**src/rtl/conv_pkg.sv**
```systemverilog
// Shared constants, kernel-mode encoding and window helpers for the 3x3 filter stage.
package conv_pkg;

    localparam int PIX_W = 12;
    localparam int CH_W  = 4;
    localparam int WIN_N = 9;
    localparam int WIN_W = WIN_N * PIX_W;

    typedef enum logic [1:0] {
        MODE_PASS  = 2'd0,
        MODE_GAUSS = 2'd1,
        MODE_SHARP = 2'd2,
        MODE_SOBEL = 2'd3
    } mode_e;

    // Element k = 3*row + col; channel 0 = B, 1 = G, 2 = R.
    function automatic logic [CH_W-1:0] win_elem(
        input logic [WIN_W-1:0] win,
        input int               k,
        input int               ch
    );
        return win[k*PIX_W + ch*CH_W +: CH_W];
    endfunction

    // a + 2b + c, the 1-2-1 weighting shared by the blur rows and Sobel edges.
    function automatic logic [5:0] wsum3(
        input logic [CH_W-1:0] a,
        input logic [CH_W-1:0] b,
        input logic [CH_W-1:0] c
    );
        return {2'b00, a} + {1'b0, b, 1'b0} + {2'b00, c};
    endfunction

endpackage

```
**src/rtl/conv3x3_stage_if.sv**
```systemverilog
// Window-in / pixel-out handshake bundle for conv3x3_stage.
interface conv3x3_stage_if #(
    parameter int PIX_W = 12
) ();

    logic               in_valid;
    logic               in_ready;
    logic [9*PIX_W-1:0] win;
    logic [1:0]         in_mode;
    logic               in_sof;
    logic               in_eol;

    logic               out_valid;
    logic               out_ready;
    logic [PIX_W-1:0]   out_pix;
    logic               out_sof;
    logic               out_eol;

    modport slave (
        input  in_valid, win, in_mode, in_sof, in_eol, out_ready,
        output in_ready, out_valid, out_pix, out_sof, out_eol
    );

    modport master (
        output in_valid, win, in_mode, in_sof, in_eol, out_ready,
        input  in_ready, out_valid, out_pix, out_sof, out_eol
    );

endinterface

```
**src/rtl/conv_channel.sv**
```systemverilog
// Three-stage kernel arithmetic for one 4-bit colour channel; the stall enable and the
// mode of the window in S2 come from the shared control pipeline in the top level.
module conv_channel
    import conv_pkg::*;
(
    input  logic            clk,
    input  logic            rst,
    input  logic            en,
    input  logic [CH_W-1:0] c [WIN_N],
    input  mode_e           mode_s2,
    output logic [CH_W-1:0] res
);

    // S1: weighted rows/columns and sharpen terms
    logic [CH_W-1:0] c4_s1_reg;
    logic [5:0]      row0_s1_reg;
    logic [5:0]      row1_s1_reg;
    logic [5:0]      row2_s1_reg;
    logic [5:0]      col0_s1_reg;
    logic [5:0]      col2_s1_reg;
    logic [6:0]      p5_s1_reg;
    logic [5:0]      n4_s1_reg;

    // S2: totals and Sobel magnitudes
    logic [CH_W-1:0]   c4_s2_reg;
    logic [7:0]        gsum_s2_reg;
    logic signed [7:0] sharp_s2_reg;
    logic [5:0]        ax_s2_reg;
    logic [5:0]        ay_s2_reg;

    logic [6:0]      gx_next;
    logic [6:0]      gy_next;
    logic [7:0]      g_rnd;
    logic [6:0]      m_sum;
    logic [6:0]      m_q;
    logic [CH_W-1:0] res_next;
    logic [CH_W-1:0] res_reg;

    function automatic logic [5:0] abs7(input logic [6:0] v);
        return 6'(v[6] ? (7'd0 - v) : v);
    endfunction

    // Gx pairs the weighted right/left columns, Gy the bottom/top rows.
    assign gx_next = {1'b0, col2_s1_reg} - {1'b0, col0_s1_reg};
    assign gy_next = {1'b0, row2_s1_reg} - {1'b0, row0_s1_reg};

    always_ff @(posedge clk or negedge rst) begin
        if (!rst) begin
            c4_s1_reg    <= '0;
            row0_s1_reg  <= '0;
            row1_s1_reg  <= '0;
            row2_s1_reg  <= '0;
            col0_s1_reg  <= '0;
            col2_s1_reg  <= '0;
            p5_s1_reg    <= '0;
            n4_s1_reg    <= '0;
            c4_s2_reg    <= '0;
            gsum_s2_reg  <= '0;
            sharp_s2_reg <= '0;
            ax_s2_reg    <= '0;
            ay_s2_reg    <= '0;
            res_reg      <= '0;
        end else if (en) begin
            c4_s1_reg    <= c[4];
            row0_s1_reg  <= wsum3(c[0], c[1], c[2]);
            row1_s1_reg  <= wsum3(c[3], c[4], c[5]);
            row2_s1_reg  <= wsum3(c[6], c[7], c[8]);
            col0_s1_reg  <= wsum3(c[0], c[3], c[6]);
            col2_s1_reg  <= wsum3(c[2], c[5], c[8]);
            p5_s1_reg    <= {3'b000, c[4]} + {1'b0, c[4], 2'b00};
            n4_s1_reg    <= {2'b00, c[1]} + {2'b00, c[3]} + {2'b00, c[5]} + {2'b00, c[7]};

            c4_s2_reg    <= c4_s1_reg;
            gsum_s2_reg  <= {2'b00, row0_s1_reg} + {1'b0, row1_s1_reg, 1'b0} + {2'b00, row2_s1_reg};
            sharp_s2_reg <= $signed({1'b0, p5_s1_reg}) - $signed({2'b00, n4_s1_reg});
            ax_s2_reg    <= abs7(gx_next);
            ay_s2_reg    <= abs7(gy_next);

            res_reg      <= res_next;
        end
    end

    // S3: gsum tops out at 240, so the rounded value already fits in four bits.
    always_comb begin
        res_next = '0;
        g_rnd    = gsum_s2_reg + 8'd8;
        m_sum    = {1'b0, ax_s2_reg} + {1'b0, ay_s2_reg};
        m_q      = m_sum >> 2;
        case (mode_s2)
            MODE_PASS:  res_next = c4_s2_reg;
            MODE_GAUSS: res_next = 4'(g_rnd >> 4);
            MODE_SHARP: begin
                if (sharp_s2_reg < 8'sd0)
                    res_next = '0;
                else if (sharp_s2_reg > 8'sd15)
                    res_next = 4'hF;
                else
                    res_next = 4'(sharp_s2_reg);
            end
            MODE_SOBEL: res_next = (m_q > 7'd15) ? 4'hF : 4'(m_q);
            default:    res_next = '0;
        endcase
    end

    assign res = res_reg;

endmodule

```
**src/rtl/conv3x3_stage.sv**
```systemverilog
// Pipelined 3x3 RGB444 kernel filter: shared valid/mode/sideband pipeline and
// handshake, with one conv_channel per colour channel.
module conv3x3_stage #(
    parameter int PIX_W = 12,
    parameter int CH_W  = 4
) (
    input  logic           clk,
    input  logic           rst,
    conv3x3_stage_if.slave bus
);
    import conv_pkg::mode_e;
    import conv_pkg::MODE_PASS;
    import conv_pkg::WIN_N;
    import conv_pkg::win_elem;

    logic            advance;
    logic            v1_reg;
    logic            v2_reg;
    logic            ov_reg;
    mode_e           mode1_reg;
    mode_e           mode2_reg;
    logic            sof1_reg;
    logic            sof2_reg;
    logic            sof3_reg;
    logic            eol1_reg;
    logic            eol2_reg;
    logic            eol3_reg;
    logic [CH_W-1:0] ch_res [3];
    logic [PIX_W-1:0] pix_w;

    // Whole pipeline moves as one; bubbles are kept so timing stays fixed.
    assign advance      = !ov_reg || bus.out_ready;
    assign bus.in_ready = advance;

    always_ff @(posedge clk or negedge rst) begin
        if (!rst) begin
            v1_reg    <= 1'b0;
            v2_reg    <= 1'b0;
            ov_reg    <= 1'b0;
            mode1_reg <= MODE_PASS;
            mode2_reg <= MODE_PASS;
            sof1_reg  <= 1'b0;
            sof2_reg  <= 1'b0;
            sof3_reg  <= 1'b0;
            eol1_reg  <= 1'b0;
            eol2_reg  <= 1'b0;
            eol3_reg  <= 1'b0;
        end else if (advance) begin
            v1_reg    <= bus.in_valid;
            v2_reg    <= v1_reg;
            ov_reg    <= v2_reg;
            mode1_reg <= mode_e'(bus.in_mode);
            mode2_reg <= mode1_reg;
            sof1_reg  <= bus.in_valid & bus.in_sof;
            sof2_reg  <= sof1_reg;
            sof3_reg  <= sof2_reg;
            eol1_reg  <= bus.in_valid & bus.in_eol;
            eol2_reg  <= eol1_reg;
            eol3_reg  <= eol2_reg;
        end
    end

    generate
        for (genvar gi = 0; gi < 3; gi++) begin : g_ch
            logic [CH_W-1:0] elem [WIN_N];
            for (genvar gj = 0; gj < WIN_N; gj++) begin : g_elem
                assign elem[gj] = win_elem(bus.win, gj, gi);
            end
            conv_channel u_ch (
                .clk     (clk),
                .rst     (rst),
                .en      (advance),
                .c       (elem),
                .mode_s2 (mode2_reg),
                .res     (ch_res[gi])
            );
        end
    endgenerate

    assign pix_w         = {ch_res[2], ch_res[1], ch_res[0]};
    assign bus.out_pix   = pix_w;
    assign bus.out_valid = ov_reg;
    assign bus.out_sof   = sof3_reg;
    assign bus.out_eol   = eol3_reg;

endmodule

```
**src/flat_wrapper.sv**
```systemverilog
// flat-port wrapper written by rule: the top's interface ports become plain ports
module conv3x3_stage_flat import conv_pkg::mode_e; import conv_pkg::MODE_PASS; import conv_pkg::WIN_N; import conv_pkg::win_elem;
#(
    parameter int PIX_W = 12,
    parameter int CH_W  = 4
)
  (clk, rst, bus_in_valid, bus_win, bus_in_mode, bus_in_sof, bus_in_eol, bus_out_ready, bus_in_ready, bus_out_valid, bus_out_pix, bus_out_sof, bus_out_eol);
  conv3x3_stage_if #(.PIX_W(PIX_W)) bus_i ();
  input  logic clk;
  input  logic rst;
  input wire logic [$bits(bus_i.in_valid)-1:0] bus_in_valid;
  input wire logic [$bits(bus_i.win)-1:0] bus_win;
  input wire logic [$bits(bus_i.in_mode)-1:0] bus_in_mode;
  input wire logic [$bits(bus_i.in_sof)-1:0] bus_in_sof;
  input wire logic [$bits(bus_i.in_eol)-1:0] bus_in_eol;
  input wire logic [$bits(bus_i.out_ready)-1:0] bus_out_ready;
  output wire logic [$bits(bus_i.in_ready)-1:0] bus_in_ready;
  output wire logic [$bits(bus_i.out_valid)-1:0] bus_out_valid;
  output wire logic [$bits(bus_i.out_pix)-1:0] bus_out_pix;
  output wire logic [$bits(bus_i.out_sof)-1:0] bus_out_sof;
  output wire logic [$bits(bus_i.out_eol)-1:0] bus_out_eol;
  assign bus_i.in_valid = bus_in_valid;
  assign bus_i.win = bus_win;
  assign bus_i.in_mode = bus_in_mode;
  assign bus_i.in_sof = bus_in_sof;
  assign bus_i.in_eol = bus_in_eol;
  assign bus_i.out_ready = bus_out_ready;
  assign bus_in_ready = bus_i.in_ready;
  assign bus_out_valid = bus_i.out_valid;
  assign bus_out_pix = bus_i.out_pix;
  assign bus_out_sof = bus_i.out_sof;
  assign bus_out_eol = bus_i.out_eol;
  conv3x3_stage #(.PIX_W(PIX_W), .CH_W(CH_W)) u_core (.clk(clk), .rst(rst), .bus(bus_i));
endmodule
```
**config.mk**
```make
export PLATFORM = asap7
export DESIGN_NAME = conv3x3_stage_flat
export DESIGN_NICKNAME = d
export VERILOG_FILES = /design/src/rtl/conv_pkg.sv /design/src/rtl/conv3x3_stage_if.sv /design/src/rtl/conv_channel.sv /design/src/rtl/conv3x3_stage.sv /design/src/flat_wrapper.sv
export SDC_FILE = /design/constraint.sdc
export NUM_CORES = 1
export LEC_CHECK = 0
export BUFFER_PORTS_ARGS = -buffer_cell BUFx3_ASAP7_75t_R
export CAP_MARGIN = 20
export CORE_MARGIN = 0.5
export CORE_UTILIZATION = 46
export CORNER = BC
export DETAILED_ROUTE_END_ITERATION = 6
export PLACE_DENSITY_LB_ADDON = 0.05
export SYNTH_ARGS = -nofsm -noshare
export SYNTH_HDL_FRONTEND = slang
export SYNTH_HIERARCHICAL = 1
export SYNTH_MINIMUM_KEEP_SIZE = 0
export SYNTH_SLANG_ARGS = --single-unit
```
**constraint.sdc**
```tcl
# times in ps, capacitances in fF
create_clock -name clk -period 278 [get_ports clk]
set_input_delay 13.9 -clock clk [delete_from_list [all_inputs] [get_ports clk]]
set_output_delay 13.9 -clock clk [all_outputs]
set_load 1 [all_outputs]
```
==> Yosys cells after proc, flatten, opt, wreduce, memory -nomap -nowiden <==
Cells that the tools add are included.
{ "totals": {"register_bits": 262, "in_bits": 116} }
{ "op_classes": {"add_sub_neg": 69, "magnitude_cmp": 9, "eq_ne": 3, "n_mux": 18, "bitwise": 2, "n_reduce_logical": 3} }
{ "op_table": {"columns": ["operator", "n"], "rows": [
  ["$add A6 B4 Y6", 18],
  ["$add A4 B5 Y6", 15],
  ["$pmux W4 S4", 3],
  ["$sub A6 B6 Y7", 6],
  ["$mux W4", 9],
  ["$mux W6", 6],
  ["$sub A1 B6 Y6 const A", 6],
  ["$add A6 B7 Y8", 3],
  ["$add A8 B4 Y8 const B", 3],
  ["$add A8 B6 Y8", 3],
  ["$gt A8 B5 Y1 const B", 3],
  ["$lt A8 B1 Y1 const B", 3],
  ["$sub A7 B6 Y8", 3],
  ["$add A4 B6 Y7", 3],
  ["$add A6 B6 Y7", 3],
  ["$add A5 B4 Y6", 3],
  ["$add A4 B4 Y5", 3],
  ["$gt A5 B4 Y1 const B", 3],
  ["$eq A2 B2 Y1 const B", 2],
  ["$and A1 B1 Y1", 2],
  ["$eq A2 B1 Y1 const B", 1],
  ["$logic_not A2 Y1", 1],
  ["$logic_not A1 Y1", 1],
  ["$logic_or A1 B1 Y1", 1]
]} }

==> Longest topological paths before layout <==
Gate-level depths: netlist of run 1.
{ "depth": {"ltp_word": 4, "depth_mapped": 13} }

==> Modules after synthesis <==
Netlist of run 1, hierarchy kept.
{ "modules_own_cells": {"columns": ["mod", "instances", "cells_per_inst", "area_per_inst_um2", "seq_area_each_um2"], "rows": [
  ["conv_channel at u_core.g_ch[0].u_ch ...", 2, 584, 83.777, 29.568],
  ["conv_channel at u_core.g_ch[2].u_ch", 1, 587, 84.025, 29.568],
  ["conv3x3_stage", 1, 53, 8.588, 4.928]
]} }

==> Worst setup path after synthesis of run 1 <==
OpenSTA, ideal clock, no wires.
{ "synth_timing": {"kind": "register to register", "from": "register u_core.g_ch[2].u_ch.row2_s1_reg[1]", "to": "register u_core.g_ch[2].u_ch.ay_s2_reg[4]", "arrival_time_ps": 298.8, "required_time_ps": 272.1, "path_slack_ps": -26.8, "path_stages_with_launch": 13, "n_path_buf": 1, "cell_sequence": "DFFASRHQNx1 > INVx1 > FAx1 > INVx1 > MAJx2 > MAJx2 > FAx1 > FAx1 > BUFx2 > AO21x2 > AND3x1 > OR4x1 > OA211x2"} }
{ "synth_via": {"elab_chain_cells": 3} }
{ "synth_lines": {"columns": ["item", "line", "rtl"], "rows": [
  ["from (decl)", "conv_channel.sv:18", "logic [5:0] row2_s1_reg;"],
  ["from (signal assigned)", "conv_channel.sv:67", "row2_s1_reg <= wsum3(c[6], c[7], c[8]);"],
  ["$sub A6 B6 Y7 (*)", "conv_channel.sv:45", "assign gy_next = {1'b0, row2_s1_reg} - {1'b0, row0_s1_reg};"],
  ["$sub A1 B6 Y6", "conv_channel.sv:40", "return 6'(v[6] ? (7'd0 - v) : v);"],
  ["$mux W6 (*)", "conv_channel.sv:40", null],
  ["to (signal assigned)", "conv_channel.sv:77", "ay_s2_reg <= abs7(gy_next);"],
  ["to (decl)", "conv_channel.sv:29", "logic [5:0] ay_s2_reg;"]
]} }
Every way passes the cells marked *; elsewhere a longest branch is shown, timed or not.
A chain may end at the register's enable or synchronous reset.

==> Worst setup path in the final report of run 1 <==
{ "layout_timing": {"from": "register u_core.g_ch[0].u_ch.row0_s1_reg[0]", "to": "register u_core.g_ch[0].u_ch.ay_s2_reg[4]"} }
{ "layout_via": {"elab_chain_cells": 3} }
{ "layout_lines": {"columns": ["item", "line", "rtl"], "rows": [
  ["from (decl)", "conv_channel.sv:16", "logic [5:0] row0_s1_reg;"],
  ["from (signal assigned)", "conv_channel.sv:65", "row0_s1_reg <= wsum3(c[0], c[1], c[2]);"],
  ["$sub A6 B6 Y7 (*)", "conv_channel.sv:45", null],
  ["$sub A1 B6 Y6", "conv_channel.sv:40", null],
  ["$mux W6 (*)", "conv_channel.sv:40", null],
  ["to (signal assigned)", "conv_channel.sv:77", null],
  ["to (decl)", "conv_channel.sv:29", null]
]} }
Marked as above.

==> metrics.yaml, run 1 <==
timing:
  fin_skew_ps: 7.418
  fin_setup_tns_ps: 0
  fmax_mhz: 3607
  fin_crit_ps: 277.3
  rsz0062_at_grt: "true"
  worst_pin_slew_ps: 169.9
  period_share: 0.9973
  setup_violations: 0
  holdWs_ps: 2.080
  hold_viol_final: 0
  slew_violations: 0
  slew_headroom: 0.4692
grt:
  grt_max_degree: 78
  grt_overflow: 0
  grt_use_total: 0.1036
  grt_pass1_vias: 16560
  grt_pass1_wl_mm: 8.336
finish:
  area.growth.synth_to_final_pct: 19.98
  nets: 2714
  layout-drive-gt1-share: 0.3904
  fill_cells: 2987
  largest_reg_flops: 24
  antenna_cells: 0
die:
  die_w_um: 24.78
  num_rows: 87
  start_util: 0.4672
  dieArea_um2: 614.1
  io_pins: 132
  die_h_um: 24.78
  core-area_um2: 556.9
drt:
  m3WireLength_mm: 2.597
  drt_first_pass_iters: 4
  wl_mm: 5.154
  dr_wl_m4_um: 377
  viasPerCell: 6.689
  vias: 17460
  m2_length_mm: 2.080
  wl_per_cell_um: 1.975
  drc: 0
  drtAntennaViolNets: 0
  drtIter0Drc: 425
  routed.top_layer: "M5"
critical_path:
  start_kind: "flop"
  worst-path-buf-inv: 2
  critPathLaunch: "u_core/g_ch[0].u_ch/row0_s1_reg[0]"
  cp_slowest_stage_delay_ps: 43
  timing.critical_path.mode_cell: "FAx1"
  arrival_ps: 339
  crit_family: "adder cells"
  path_class: "flop to flop"
  end_kind: "flop"
  critPathSlowestCell: "DFFASRHQNx1"
  path_max_fanout: 4
  required_ps: 339
  critical_path.cell_chain: "INVx1 -> NAND2x1 -> FAx1 -> INVx1 -> MAJx2 -> MAJx2 -> FAx1 -> FAx1 -> AO21x2 -> AND3x1 -> OR4x1 -> OA211x2"
  reg2reg_from: "u_core/g_ch[0].u_ch/row0_s1_reg[0]"
logic_synthesis:
  yosysTopAreaCell: "DFFASRHQNx1"
  synth_common_cells: "INVx1, DFFASRHQNx1, FAx1"
  async_flop_share: 1.000
  yosys_register_bits: 247
  syn_area_per_cell_um2: 0.1439
  ys.warnings.count: 36
  synthTopCellsByArea: "DFFASRHQNx1, FAx1, INVx1"
  yosysMostFrequentCell: "INVx1"
  yosysTopAreaCellShare: 0.3599
  yosysUniqueCellTypes: 45
  synth_flop_cell: "DFFASRHQNx1"
  netlist_instances: 1808
  ys_seq_area_frac: 0.3599
  syn_area_um2: 260.2
placement:
  hpwlAfterDp_mm: 3.959
  gp_congestion: 0.5675
  port-buffer-count: 131
clock_tree:
  clkTransAtPathRegs_ps: 15
  cts_max_path_buffers: 3
  insertion_delay_ps: 67
  clkSinkCount: 247
  cts_buffers: 16
  htreeDepth: 1
  cts_tree: "built"
  cts-root-buf: "BUFx8"
min_path:
  hp-class: "input port to asynchronous set/reset pin"
power:
  p_per_area_nw_per_um2: 31070
  p_total_mw: 9.699
  p_leak_nw: 171.5
  peakVddDrop_mv: 9.004
status:
  status: "finished, final reports clean"
run:
  drv_cap: 0
==> power by group <==
group          switching, mW  total, mW  internal, mW
clock network          0.497       1.08         0.579
registers              0.561       2.64          2.08
logic                   2.71       5.98          3.27
==> path summary, 6_finish.rpt <==
check	endpoint	slack, ps	cells after the start
max	u_core/g_ch[0].u_ch/ay_s2_reg[4]	0.7	12
min	u_core/g_ch[1].u_ch/p5_s1_reg[4]	2	5
max reg2reg	u_core/g_ch[0].u_ch/ay_s2_reg[4]	0.7	12
min reg2reg	u_core/g_ch[2].u_ch/c4_s2_reg[0]	39	1
max in group asynchronous	u_core/sof2_reg	220	5
min in group clk	u_core/g_ch[1].u_ch/col0_s1_reg[4]	3	5
==> cell type report <==
type                            count  area (µm²)  area share
Clock inverter                      5      0.4082    0.001308
Multi-Input combinational cell   1178       146.8      0.4703
Inverter                          307       14.03     0.04493
Clock buffer                       22       5.701     0.01826
Sequential cell                   247       93.63      0.3000
Timing Repair Buffer              430       35.71      0.1144
Tie cell                          247       10.80     0.03461
Tap cell                          174       5.074     0.01625
==> routing by layer <==
layer / global-route usage / up-vias
M1: - / 6423
M2: 0.2630 / 10180
M3: 0.2117 / 743
M4: 0.01728 / 115
M5: 0.01482 / 0
M6: 0 / 0
M7: 0 / -
==> timing repair <==
item                       in CTS  in global routing
setup endpoints to repair      11                 19
hold endpoints to repair      183                  1
setup buffers                  13                 15
pin swaps                      25                 32
hold buffers                  179                  1
==> logic make-up (layout without fill, tap and decap cells) <==
group,count (synthesis),after routing,synth area share
other,4,247,0.0006725
XOR/XNOR,126,126,0.07835
buffers and inverters,379,764,0.07560
AO/OA/AOI/OAI,413,413,0.1844
flip-flops,247,247,0.3599
adder cells (fa/ha/maj),203,203,0.1503
AND/OR/NAND/NOR,436,436,0.1508
==> per-stage QoR <==
step           utilization  area [µm²]  cells  setup WS [ps]
2_1_floorplan            -       270.9   2051         -21.50
3_3_place_gp        0.5212       290.2   2375         0.3195
3_5_place_dp        0.5212       290.2   2375         -3.133
4_1_cts             0.5579       310.6   2594         -3.237
5_1_grt             0.5606       312.2   2610         -13.92
6_report            0.5606       312.2   2610         0.7400
==> cells in the final DEF (no fill, tap or decap), types with 21 or more instances in the layout <==
cell type      n
INVx1        282
BUFx2        182
TIEHIx1      247
BUFx3        239
XOR2x2        41
AO21x1       123
OA21x2        99
OA211x2       24
MAJx2         32
DFFASRHQNx1  247
NAND2x1      100
AND3x1        21
AOI21x1       47
XNOR2x2       73
OR2x2         44
FAx1         171
NOR2x1        90
AND2x2       122
OAI21x1       24
==> worst reg2reg max path, stage by stage, from the launching register on <==
cell and delay, ps:
DFFASRHQNx1 43, INVx1 13, NAND2x1 11, FAx1 17, INVx1 13, MAJx2 21
MAJx2 20, FAx1 23, FAx1 20, AO21x2 26, AND3x1 17, OR4x1 23
OA211x2 26
Note: power is estimated with default switching activity, not from simulation.
==> run 2: changes to the inputs <==
Settings changed: MAX_ROUTING_LAYER set to M5.
Clock period 278 ps to 268 ps, I/O delays scaled along.
==> run 2 against run 1 <==
- the run now ends with setup timing unresolved
- cell count rose by 2.2%
- hold slack got worse by 1.6 ps
- sequential share of layout area fell by 0.54 points
- clock skew fell by 1.2 ps
- register-to-register slack got worse by 13 ps
- critical endpoint is now u_core/g_ch[2].u_ch/ay_s2_reg[4]
- critical path type unchanged
- fmax fell by 0.96%
- combinational power rose by 8.0%
- utilization rose by 1.0 points
==> metrics.yaml, run 2 (synthesis results as in run 1) <==
critical_path:
  path_max_fanout: 4
  timing.critical_path.mode_cell: "FAx1"
  path_class: "flop to flop"
  critPathSlowestCell: "DFFASRHQNx1"
  start_kind: "flop"
  end_kind: "flop"
  worst-path-buf-inv: 2
  critical_path.cell_chain: "INVx2 -> NAND2x2 -> FAx1 -> INVx1 -> MAJx2 -> MAJx2 -> FAx1 -> FAx1 -> AO21x2 -> AND3x1 -> OR4x1 -> OA211x2"
  arrival_ps: 342
  crit_family: "adder cells"
  cp_slowest_stage_delay_ps: 47
  required_ps: 330
finish:
  nets: 2770
  fill_cells: 3010
  largest_reg_flops: 24
  area.growth.synth_to_final_pct: 22.20
  layout-drive-gt1-share: 0.4055
  antenna_cells: 0
  mostFrequentLayoutCells: "BUFx3, INVx1, DFFASRHQNx1, TIEHIx1, BUFx2"
  multi_input_area_um2: 146.9
  final_core_util: 0.5709
  area.sequential_um2: 93.63
  final_common_cell: "BUFx3"
placement:
  place_ws_ps: -13.03
  hpwlAfterDp_mm: 4.037
  gp_congestion: 0.6171
  port-buffer-count: 131
clock_tree:
  cts_max_path_buffers: 3
  clkTransAtPathRegs_ps: 14
  cts-root-buf: "BUFx8"
  clkSinkCount: 247
  insertion_delay_ps: 66
  cts_buffers: 16
  cts_tree: "built"
  htreeDepth: 1
timing:
  period_share: 1.045
  fin_crit_ps: 279.9
  holdWs_ps: 0.4485
  fin_setup_tns_ps: -96.06
  rsz0062_at_grt: "true"
  slew_headroom: 0.4792
  setup_slack_ps: -11.95
  slew_violations: 0
  fmax_mhz: 3572
  fin_skew_ps: 6.265
  worst_pin_slew_ps: 166.7
  hold_viol_final: 0
  setup_violations: 19
drt:
  drtAntennaViolNets: 0
  vias: 17650
  drtIter0Drc: 299
  m3WireLength_mm: 2.731
  m2_length_mm: 2.077
  drt_first_pass_iters: 4
  wl_per_cell_um: 1.969
  viasPerCell: 6.617
  routed.top_layer: "M5"
  wl_mm: 5.252
  dr_wl_m4_um: 330
  drc: 0
power:
  p_leak_nw: 176.0
  clockPowerShare: 0.116
  p_sw_frac: 0.3847
  p_per_area_nw_per_um2: 32700
  p_int_mw: 6.396
  peakVddDrop_mv: 8.528
  combPwrFrac: 0.621
  p_sw_mw: 3.999
  power_frac_seq: 0.263
die:
  die_h_um: 24.78
  start_util: 0.4672
  die_w_um: 24.78
  core-area_um2: 556.9
  dieArea_um2: 614.1
  num_rows: 87
  io_pins: 132
min_path:
  hp-class: "input port to flop"
grt:
  grt_pass1_wl_mm: 8.600
  grt_max_degree: 82
  grt_pass1_vias: 17290
  grt_overflow: 0
  grt_use_total: 0.1384
status:
  violations: "setup timing"
  status: "complete, but fails checks"
run:
  drv_cap: 0
run 2: cell count changes in the layout (fill, tap and decap cells not counted), sizes merged:
| cell | previous run | this run |
|---|---|---|
| BUF | 452 | 509 |
| CKINVDC | 0 | 1 |
| INV | 312 | 311 |
run 2: worst register-to-register path, stage by stage, from the launching register on:
cell	delay, ps
DFFASRHQNx1	47
INVx2	13
NAND2x2	9
FAx1	17
INVx1	13
MAJx2	23
MAJx2	20
FAx1	22
FAx1	21
AO21x2	26
AND3x1	16
OR4x1	23
OA211x2	26
run 2: path summary, 6_finish.rpt:
kind / from / cells past startpoint / slack, ps / endpoint
max: u_core/g_ch[2].u_ch/row0_s1_reg[0] / 12 / -12 / u_core/g_ch[2].u_ch/ay_s2_reg[4]
min: bus_win[23] / 5 / 0.4 / u_core/g_ch[2].u_ch/row0_s1_reg[4]
max reg2reg: u_core/g_ch[2].u_ch/row0_s1_reg[0] / 12 / -12 / u_core/g_ch[2].u_ch/ay_s2_reg[4]
min reg2reg: u_core/g_ch[1].u_ch/c4_s2_reg[3] / 1 / 39 / u_core/g_ch[1].u_ch/c4_s2_reg[3]
max in group asynchronous: rst / 6 / 186 / u_core/g_ch[2].u_ch/row1_s1_reg[5]
min in group asynchronous: rst / 6 / 12 / u_core/g_ch[0].u_ch/col2_s1_reg[1]
run 2: layout make-up:
cell class / instances / area share
Multi-Input combinational cell: 1178 / 0.4621
Clock buffer: 23 / 0.01949
Tap cell: 174 / 0.01596
Sequential cell: 247 / 0.2945
Inverter: 307 / 0.04416
Timing Repair Buffer: 486 / 0.1275
Tie cell: 247 / 0.03398
Clock inverter: 5 / 0.002247
run 2: layer usage:
| metal | track usage | vias to the layer above |
|---|---|---|
| M7 | - | - |
| M6 | - | 0 |
| M5 | 0.01678 | 0 |
| M4 | 0.01659 | 109 |
| M3 | 0.2252 | 705 |
| M2 | 0.2598 | 10300 |
| M1 | - | 6537 |
run 2: timing repair:
item / in CTS / in global routing
pin swaps: 21 / 28
endpoints found under the setup margin: 19 / 27
gates resized for setup: 3 / 5
setup buffers: 18 / 24
hold buffers: 185 / 3
endpoints found under the hold margin: 179 / 3
run 2: power groups by stage:
stage               registers [mW]  clock network (mW)  logic, mW
floorplan                     2.72                   0       5.20
global placement              2.77                   0       6.04
detailed placement            2.77                   0       6.09
CTS                           2.74                1.22       6.32
global route                  2.78                1.26       6.76
finish                        2.74                1.20       6.46
run 2: metrics by stage:
step | area, µm² | power [mW] | cells
global placement | 293.4 | 8.804 | 2410
global route | 317.9 | 10.79 | 2667
floorplan | 270.9 | 7.917 | 2051
CTS | 315.5 | 10.28 | 2641
finish | 317.9 | 10.40 | 2667
detailed placement | 293.4 | 8.867 | 2410
